--- config.mk ---
export PLATFORM = ihp-sg13g2
export DESIGN_NAME = mem_arbiter
export DESIGN_NICKNAME = d
export VERILOG_FILES = /design/src/rtl/mem_arbiter.sv
export SDC_FILE = /design/constraint.sdc
export NUM_CORES = 1
export LEC_CHECK = 0
export BUFFER_PORTS_ARGS = -buffer_cell sg13g2_buf_4
export CAP_MARGIN = 30
export CORE_UTILIZATION = 46
export CTS_CLUSTER_DIAMETER = 80
export CTS_CLUSTER_SIZE = 6
export DETAILED_ROUTE_END_ITERATION = 10
export GPL_TIMING_DRIVEN = 0
export HOLD_SLACK_MARGIN = 0.08
export PLACE_DENSITY = 0.75
export SYNTH_ARGS = -nofsm -noshare
export SYNTH_HDL_FRONTEND = slang
export SYNTH_SLANG_ARGS = --single-unit
--- constraint.sdc ---
create_clock -name clk -period 0.9 [get_ports clk]
set_input_delay 0.18 -clock clk [delete_from_list [all_inputs] [get_ports clk]]
set_output_delay 0.18 -clock clk [all_outputs]
set_load 0.05 [all_outputs]
--- src/rtl/mem_arbiter.sv ---
// Two-port (fetch/data) arbiter onto a single strobe/busy memory port.
// Define MEM_ARB_RR_EN for round-robin tie-breaking; otherwise the data port always wins ties.
module mem_arbiter #(
  parameter int ADDR_W = 32
) (
  input  logic              clk,
  input  logic              rst,
  input  logic [ADDR_W-1:0] i_addr,
  input  logic              i_rstrb,
  output logic [31:0]       i_rdata,
  output logic              i_rbusy,
  input  logic [ADDR_W-1:0] d_addr,
  input  logic [31:0]       d_wdata,
  input  logic [3:0]        d_wmask,
  input  logic              d_rstrb,
  input  logic              d_wstrb,
  output logic [31:0]       d_rdata,
  output logic              d_rbusy,
  output logic              d_wbusy,
  output logic [ADDR_W-1:0] mem_addr,
  output logic [31:0]       mem_wdata,
  output logic [3:0]        mem_wmask,
  output logic              mem_rstrb,
  output logic              mem_wstrb,
  input  logic [31:0]       mem_rdata,
  input  logic              mem_rbusy,
  input  logic              mem_wbusy,
  output logic [1:0]        dbg_state
);

  localparam logic [1:0] S_IDLE  = 2'd0;
  localparam logic [1:0] S_ISSUE = 2'd1;
  localparam logic [1:0] S_WAIT  = 2'd2;

  logic [1:0]        state_q, state_d;
  logic              i_pend_q, i_pend_d, d_pend_q, d_pend_d;
  logic [ADDR_W-1:0] i_addr_q, i_addr_d, d_addr_q, d_addr_d;
  logic [31:0]       d_wdata_q, d_wdata_d;
  logic [3:0]        d_wmask_q, d_wmask_d;
  logic              d_wr_q, d_wr_d;
  logic              gnt_d_q, gnt_d_d, gnt_wr_q, gnt_wr_d;
  logic [ADDR_W-1:0] mem_addr_q, mem_addr_d;
  logic [31:0]       mem_wdata_q, mem_wdata_d;
  logic [3:0]        mem_wmask_q, mem_wmask_d;
  logic [31:0]       i_rdata_q, i_rdata_d, d_rdata_q, d_rdata_d;
  logic              i_cap, d_cap, i_req, d_req, pick_d, xfer_done;
`ifdef MEM_ARB_RR_EN
  logic              last_d_q, last_d_d;
`endif

  // Requester handshake: a strobe is accepted only while the port's busy is
  // low; busy rises the next cycle and falls once the transfer has completed,
  // and read data is valid from the first cycle busy is low again.
  always_comb begin
    i_cap = i_rstrb & ~i_pend_q;
    d_cap = (d_rstrb | d_wstrb) & ~d_pend_q;
    // A strobe arriving in IDLE is granted the same cycle it is captured.
    i_req = i_pend_q | i_cap;
    d_req = d_pend_q | d_cap;
`ifdef MEM_ARB_RR_EN
    pick_d = d_req & (~i_req | ~last_d_q);
`else
    pick_d = d_req;
`endif

    i_pend_d  = i_pend_q | i_cap;
    d_pend_d  = d_pend_q | d_cap;
    i_addr_d  = i_cap ? i_addr : i_addr_q;
    d_addr_d  = d_cap ? d_addr : d_addr_q;
    d_wdata_d = d_cap ? d_wdata : d_wdata_q;
    d_wmask_d = d_cap ? d_wmask : d_wmask_q;
    // Both data strobes together count as a write.
    d_wr_d    = d_cap ? d_wstrb : d_wr_q;

    state_d     = state_q;
    gnt_d_d     = gnt_d_q;
    gnt_wr_d    = gnt_wr_q;
    mem_addr_d  = mem_addr_q;
    mem_wdata_d = mem_wdata_q;
    mem_wmask_d = mem_wmask_q;
    i_rdata_d   = i_rdata_q;
    d_rdata_d   = d_rdata_q;
    xfer_done   = ~(gnt_wr_q ? mem_wbusy : mem_rbusy);
`ifdef MEM_ARB_RR_EN
    last_d_d    = last_d_q;
`endif

    case (state_q)
      S_IDLE: begin
        if (i_req | d_req) begin
          state_d  = S_ISSUE;
          gnt_d_d  = pick_d;
          gnt_wr_d = pick_d & d_wr_d;
`ifdef MEM_ARB_RR_EN
          last_d_d = pick_d;
`endif
          if (pick_d) begin
            mem_addr_d  = d_addr_d;
            mem_wdata_d = d_wdata_d;
            mem_wmask_d = d_wmask_d;
          end else begin
            mem_addr_d  = i_addr_d;
          end
        end
      end
      S_ISSUE: state_d = S_WAIT;
      S_WAIT: begin
        if (xfer_done) begin
          state_d = S_IDLE;
          if (gnt_d_q) begin
            d_pend_d = 1'b0;
            if (!gnt_wr_q) d_rdata_d = mem_rdata;
          end else begin
            i_pend_d  = 1'b0;
            i_rdata_d = mem_rdata;
          end
        end
      end
      default: state_d = S_IDLE;
    endcase
  end

  always_ff @(posedge clk or negedge rst) begin
    if (!rst) begin
      state_q     <= S_IDLE;
      i_pend_q    <= 1'b0;
      d_pend_q    <= 1'b0;
      i_addr_q    <= '0;
      d_addr_q    <= '0;
      d_wdata_q   <= '0;
      d_wmask_q   <= '0;
      d_wr_q      <= 1'b0;
      gnt_d_q     <= 1'b0;
      gnt_wr_q    <= 1'b0;
      mem_addr_q  <= '0;
      mem_wdata_q <= '0;
      mem_wmask_q <= '0;
      i_rdata_q   <= '0;
      d_rdata_q   <= '0;
`ifdef MEM_ARB_RR_EN
      last_d_q    <= 1'b0;
`endif
    end else begin
      state_q     <= state_d;
      i_pend_q    <= i_pend_d;
      d_pend_q    <= d_pend_d;
      i_addr_q    <= i_addr_d;
      d_addr_q    <= d_addr_d;
      d_wdata_q   <= d_wdata_d;
      d_wmask_q   <= d_wmask_d;
      d_wr_q      <= d_wr_d;
      gnt_d_q     <= gnt_d_d;
      gnt_wr_q    <= gnt_wr_d;
      mem_addr_q  <= mem_addr_d;
      mem_wdata_q <= mem_wdata_d;
      mem_wmask_q <= mem_wmask_d;
      i_rdata_q   <= i_rdata_d;
      d_rdata_q   <= d_rdata_d;
`ifdef MEM_ARB_RR_EN
      last_d_q    <= last_d_d;
`endif
    end
  end

  assign mem_rstrb = (state_q == S_ISSUE) & ~gnt_wr_q;
  assign mem_wstrb = (state_q == S_ISSUE) & gnt_wr_q;
  assign mem_addr  = mem_addr_q;
  assign mem_wdata = mem_wdata_q;
  assign mem_wmask = mem_wmask_q;
  assign i_rdata   = i_rdata_q;
  assign d_rdata   = d_rdata_q;
  assign i_rbusy   = i_pend_q;
  assign d_rbusy   = d_pend_q & ~d_wr_q;
  assign d_wbusy   = d_pend_q & d_wr_q;
  assign dbg_state = state_q;

endmodule

# == Word level (Yosys, flattened, before mapping) ==
# Index checks and enable logic that the tools add are counted.
# classes
n_eq_ne,4
n_mux,16
bitwise,17
n_reduce_logical,6
# op_table
op,count
32-bit two-way mux,4
1-bit two-way mux,8
1-bit AND,7
1-bit inverter,6
2-bit one-hot mux with 3 select lines,1
3-bit AND reduction,2
2-bit two-way mux,2
4-bit two-way mux,1
2-bit != test (second input constant),2
1-bit bitwise OR,4
2-bit AND reduction,2
4-bit AND reduction,1
2-bit by 1-bit == test with 1-bit output (second input constant),1
2-bit == test (second input constant),1
2-bit logical NOT,1
# totals
ff_bits,239
output_inout_bits,139
word_cells,58

# == Depth between registers and ports, before layout ==
# logic_depth
ltp_word,6
depth_mapped,8

# == Least setup slack after synthesis ==
# No wires, ideal clock.
# synth_timing
kind,register to register
startpoint,register state_q[1] (netlist: dbg_state[1])
endpoint,register i_rdata_q[10] (netlist: i_rdata[10])
setup_ns,0.123
arrival_time_ns,0.982
t_required_ns,0.777
path_slack_ns,-0.205
path_stages_with_launch,7
path_cell_list,dfrbpq_1 > nand2b_1 > nor2_1 > and2_1 > buf_2 > buf_4 > mux2_1
# synth_via
elab_chain_cells,2
# synth_lines
item,line,source
from (decl),35,"logic [1:0] state_q, state_d;"
from (signal assigned),144,state_q <= state_d;
2-bit == test,88,case (state_q)
3-bit AND reduction (no source line),n/a,
to (signal assigned),157,i_rdata_q <= i_rdata_d;
to (decl),45,"logic [31:0] i_rdata_q, i_rdata_d, d_rdata_q, d_rdata_d;"
# Every way passes these cells.
# A chain may end at the register's enable or synchronous reset.

# == Worst setup path in the final report ==
# layout_timing
startpoint,register d_pend_q
endpoint,register mem_addr_q[20] (netlist: mem_addr[20])
# layout_via
elab_chain_cells,5
word_cells_on_any_way,7
classes_between,mux: 2; bitwise: 4; reduce/logical: 1
# layout_lines
item,line,source
from (decl),36,"logic i_pend_q, i_pend_d, d_pend_q, d_pend_d;"
from (signal assigned),146,d_pend_q <= d_pend_d;
1-bit inverter,56,d_cap = (d_rstrb | d_wstrb) & ~d_pend_q;
1-bit AND,56,
1-bit bitwise OR,59,d_req = d_pend_q | d_cap;
1-bit bitwise OR,90,if (i_req | d_req) begin
2-bit AND reduction (no source line),n/a,
to (signal assigned),154,mem_addr_q <= mem_addr_d;
to (decl),42,"logic [ADDR_W-1:0] mem_addr_q, mem_addr_d;"
# Several ways; a longest one is shown, not always the timed one.

==> results.ini <==
[logic_synthesis]
ys_types=21
syn_area_per_cell_um2=24.0
synthTopCellsByArea=dfrbpq_1, mux2_1, o21ai_1
synthDominantCellAreaShare=0.653
yosysSeqAreaShare=0.653
synth_top_flop_cell=dfrbpq_1
synthCells=749
synth_most_common_cell=dfrbpq_1
netlist_area_um2=17900
synth_nets=888
synth_area_leader_cell=dfrbpq_1
synth_warnings=1
synth_common_cells=dfrbpq_1, mux2_1, o21ai_1
ys_ff_latch=239

[routing]
drt-vias-per-instance=6.27
dr.pass1.iters=4
drt-metal2-wl_um=28200
vias=8538
dr.first_iter.drc_count=709
drc=0
wl_metal3_um=21400
routed_wl_um=52300
route.metal4.wl_um=2750
avgRoutedWirePerCell_um=38.4
drtAntennaViolNets=0

[min_path]
hold_depth=2
min_path_type=input pin to flip-flop
hp-start=d_wmask[0]

[placed_design]
place_ws_ns=-1.11
port_buffers=277
dpl_cell_area_um2=22900
dp_hpwl_um=32200
gp_congestion=0.553
dp.cells=1112

[status]
status=finished with violations
violations=negative setup slack

[worst_setup_path]
startpoint_type=flip-flop
rr_startpoint=d_pend_q
critPathTopFamily=buffers and inverters
reg2reg_slack_ns=-0.38
crit_path_max_incr_delay_ns=0.18
crit_path_frequent_cell=buf_16
r2r_cells=10
crit_path_start=d_pend_q
path_cells=buf_8, or3_1, buf_8, o21ai_1, buf_4, buf_16, buf_16, buf_16, buf_16, o21ai_1
critPathBufInv=7
worst-path-stages=10
endpoint_kind=flip-flop
worst-setup-path-type=flip-flop to flip-flop
critPathRequiredTime_ns=1.07
worstPathArrival_ns=1.45
cpMaxStageDelayCell=dfrbpq_1
cp_max_fo=8

[global_routing]
grt_usage=0.120
antenna_found_initial=0
grt_max_degree=9
first_global_vias=8672
grt_pass1_wl_um=72900
overflow=0

[layout]
final.fill_count=1117
num_antenna_cells=0
drive_above_1_share=0.367
instances_no_fill=1361
nets=1497
fin_area_um2=30200
syn_to_final_growth_pct=68.1

[clock_network]
clk_path_buf_depth=3
clk_pin_slew_worst_paths_ns=0.02
h-tree-depth=3
numCtsBuffers=49
clk_latency_ns=0.31
tritoncts=built
ctsRootBufferMaster=buf_8
clock_sinks=239

[floorplan]
taps=0
placementRows=51
die_width_um=232
start_util=0.473
coreArea_um2=37900
die-area_um2=54100
ios=278
fp.dieH_um=232

[sta]
finClkSkew_ns=0.00978
final_max_slew_viol_count=0
holdWs_ns=0.0939
timing.fmax_mhz=780
drv_fanout=0
min_period_ns=1.28
worst_pin_slew_ns=0.277
finalSetupViolations=208
layout_setup_ws_ns=-0.382
rsz0062_at_grt=true
slew_headroom=0.889
finalHoldViolations=0
finalCritPeriodShare=1.42

[job]
drv_cap=0

[power_and_ir_drop]
p_leak_nw=923
vdd_drop_max_mv=23.8
p_per_area_nw_per_um2=1930

## cell families after synthesis
logic type	after synthesis	share of synthesized area
AND/OR/NAND/NOR	123	0.0521
flip-flops	239	0.653
multiplexers	168	0.170
buffers and inverters	85	0.0540
AO/OA/AOI/OAI	134	0.0713
## metrics by stage
stage	power, mW	utilization	setup TNS [ns]
3_3_place_gp	40.9	0.588	-278.41
5_1_grt	60.0	0.795	-48.53
2_1_floorplan	34.9	-	-9.85
3_5_place_dp	41.5	0.604	-178.25
4_1_cts	56.1	0.769	-33.54
6_report	58.3	0.795	-38.66
## path summary, 6_finish.rpt
| check | end |
|---|---|
| max in group asynchronous | mem_addr[20] |
| worst max-delay path | mem_addr[20] |
| worst max register to register | mem_addr[20] |
| worst min-delay path | d_wmask_q[0] |
| worst min register to register | mem_addr[5] |
| min in group asynchronous | mem_wdata[1] |
## state kept, by name, summed over array words and instances (netlist names)
register / count
d_addr_q: 32
d_pend_q: 1
d_rdata: 32
d_wdata_q: 32
d_wmask_q: 4
d_wr_q: 1
dbg_state: 2
gnt_d_q: 1
gnt_wr_q: 1
i_addr_q: 32
i_rbusy: 1
i_rdata: 32
mem_addr: 32
mem_wdata: 32
mem_wmask: 4
## placed cells by master (no fill, tap or decap), types with 30 or more instances in the layout
cell and n:
nor2_1 35, buf_8 44, buf_4 273, inv_1 33
dlygate4sd3_1 120, nand2_2 30, buf_1 90, buf_16 110
nand2_1 36, mux2_1 168, o21ai_1 99, a22oi_1 32
dfrbpq_1 234
## layer usage
| layer | up-vias | GRT usage | share of wire |
|---|---|---|---|
| Metal5 | - | 0 | 0 |
| Metal2 | 4166 | 0.314 | 0.54 |
| Metal1 | 4018 | - | - |
| Metal4 | 0 | 0.00563 | 0.052 |
| Metal3 | 354 | 0.175 | 0.41 |
## cell type report
class                           count  area (µm²)  share of cell area
Inverter                           34         192             0.00638
Timing Repair Buffer              561        9240               0.306
Sequential cell                   239       11700               0.389
Clock inverter                      1        5.44            0.000181
Buffer                             48        1530              0.0508
Multi-Input combinational cell    425        5410               0.179
Clock buffer                       53        2060              0.0682
## repair_timing
item	4_1_cts	5_1_grt
gates cloned	0	0
setup buffers	46	35
hold buffers	112	8
endpoints found under the hold margin	144	8
pin swaps	37	11
endpoints found under the setup margin	261	243
resized for setup	224	80
## where the power goes
part | switching, mW | internal, mW | total (mW)
Combinational | 11.6 | 12.4 | 24.0
Clock | 3.49 | 7.21 | 10.7
Sequential | 1.77 | 21.8 | 23.6
## worst register-to-register path, stage by stage (launching register included)
cell      delay (ns)
dfrbpq_1        0.18
buf_8           0.09
or3_1           0.15
buf_8           0.09
o21ai_1         0.09
buf_4           0.15
buf_16          0.08
buf_16          0.08
buf_16          0.08
buf_16          0.07
o21ai_1         0.09
Power figures use the tool's default switching activity.
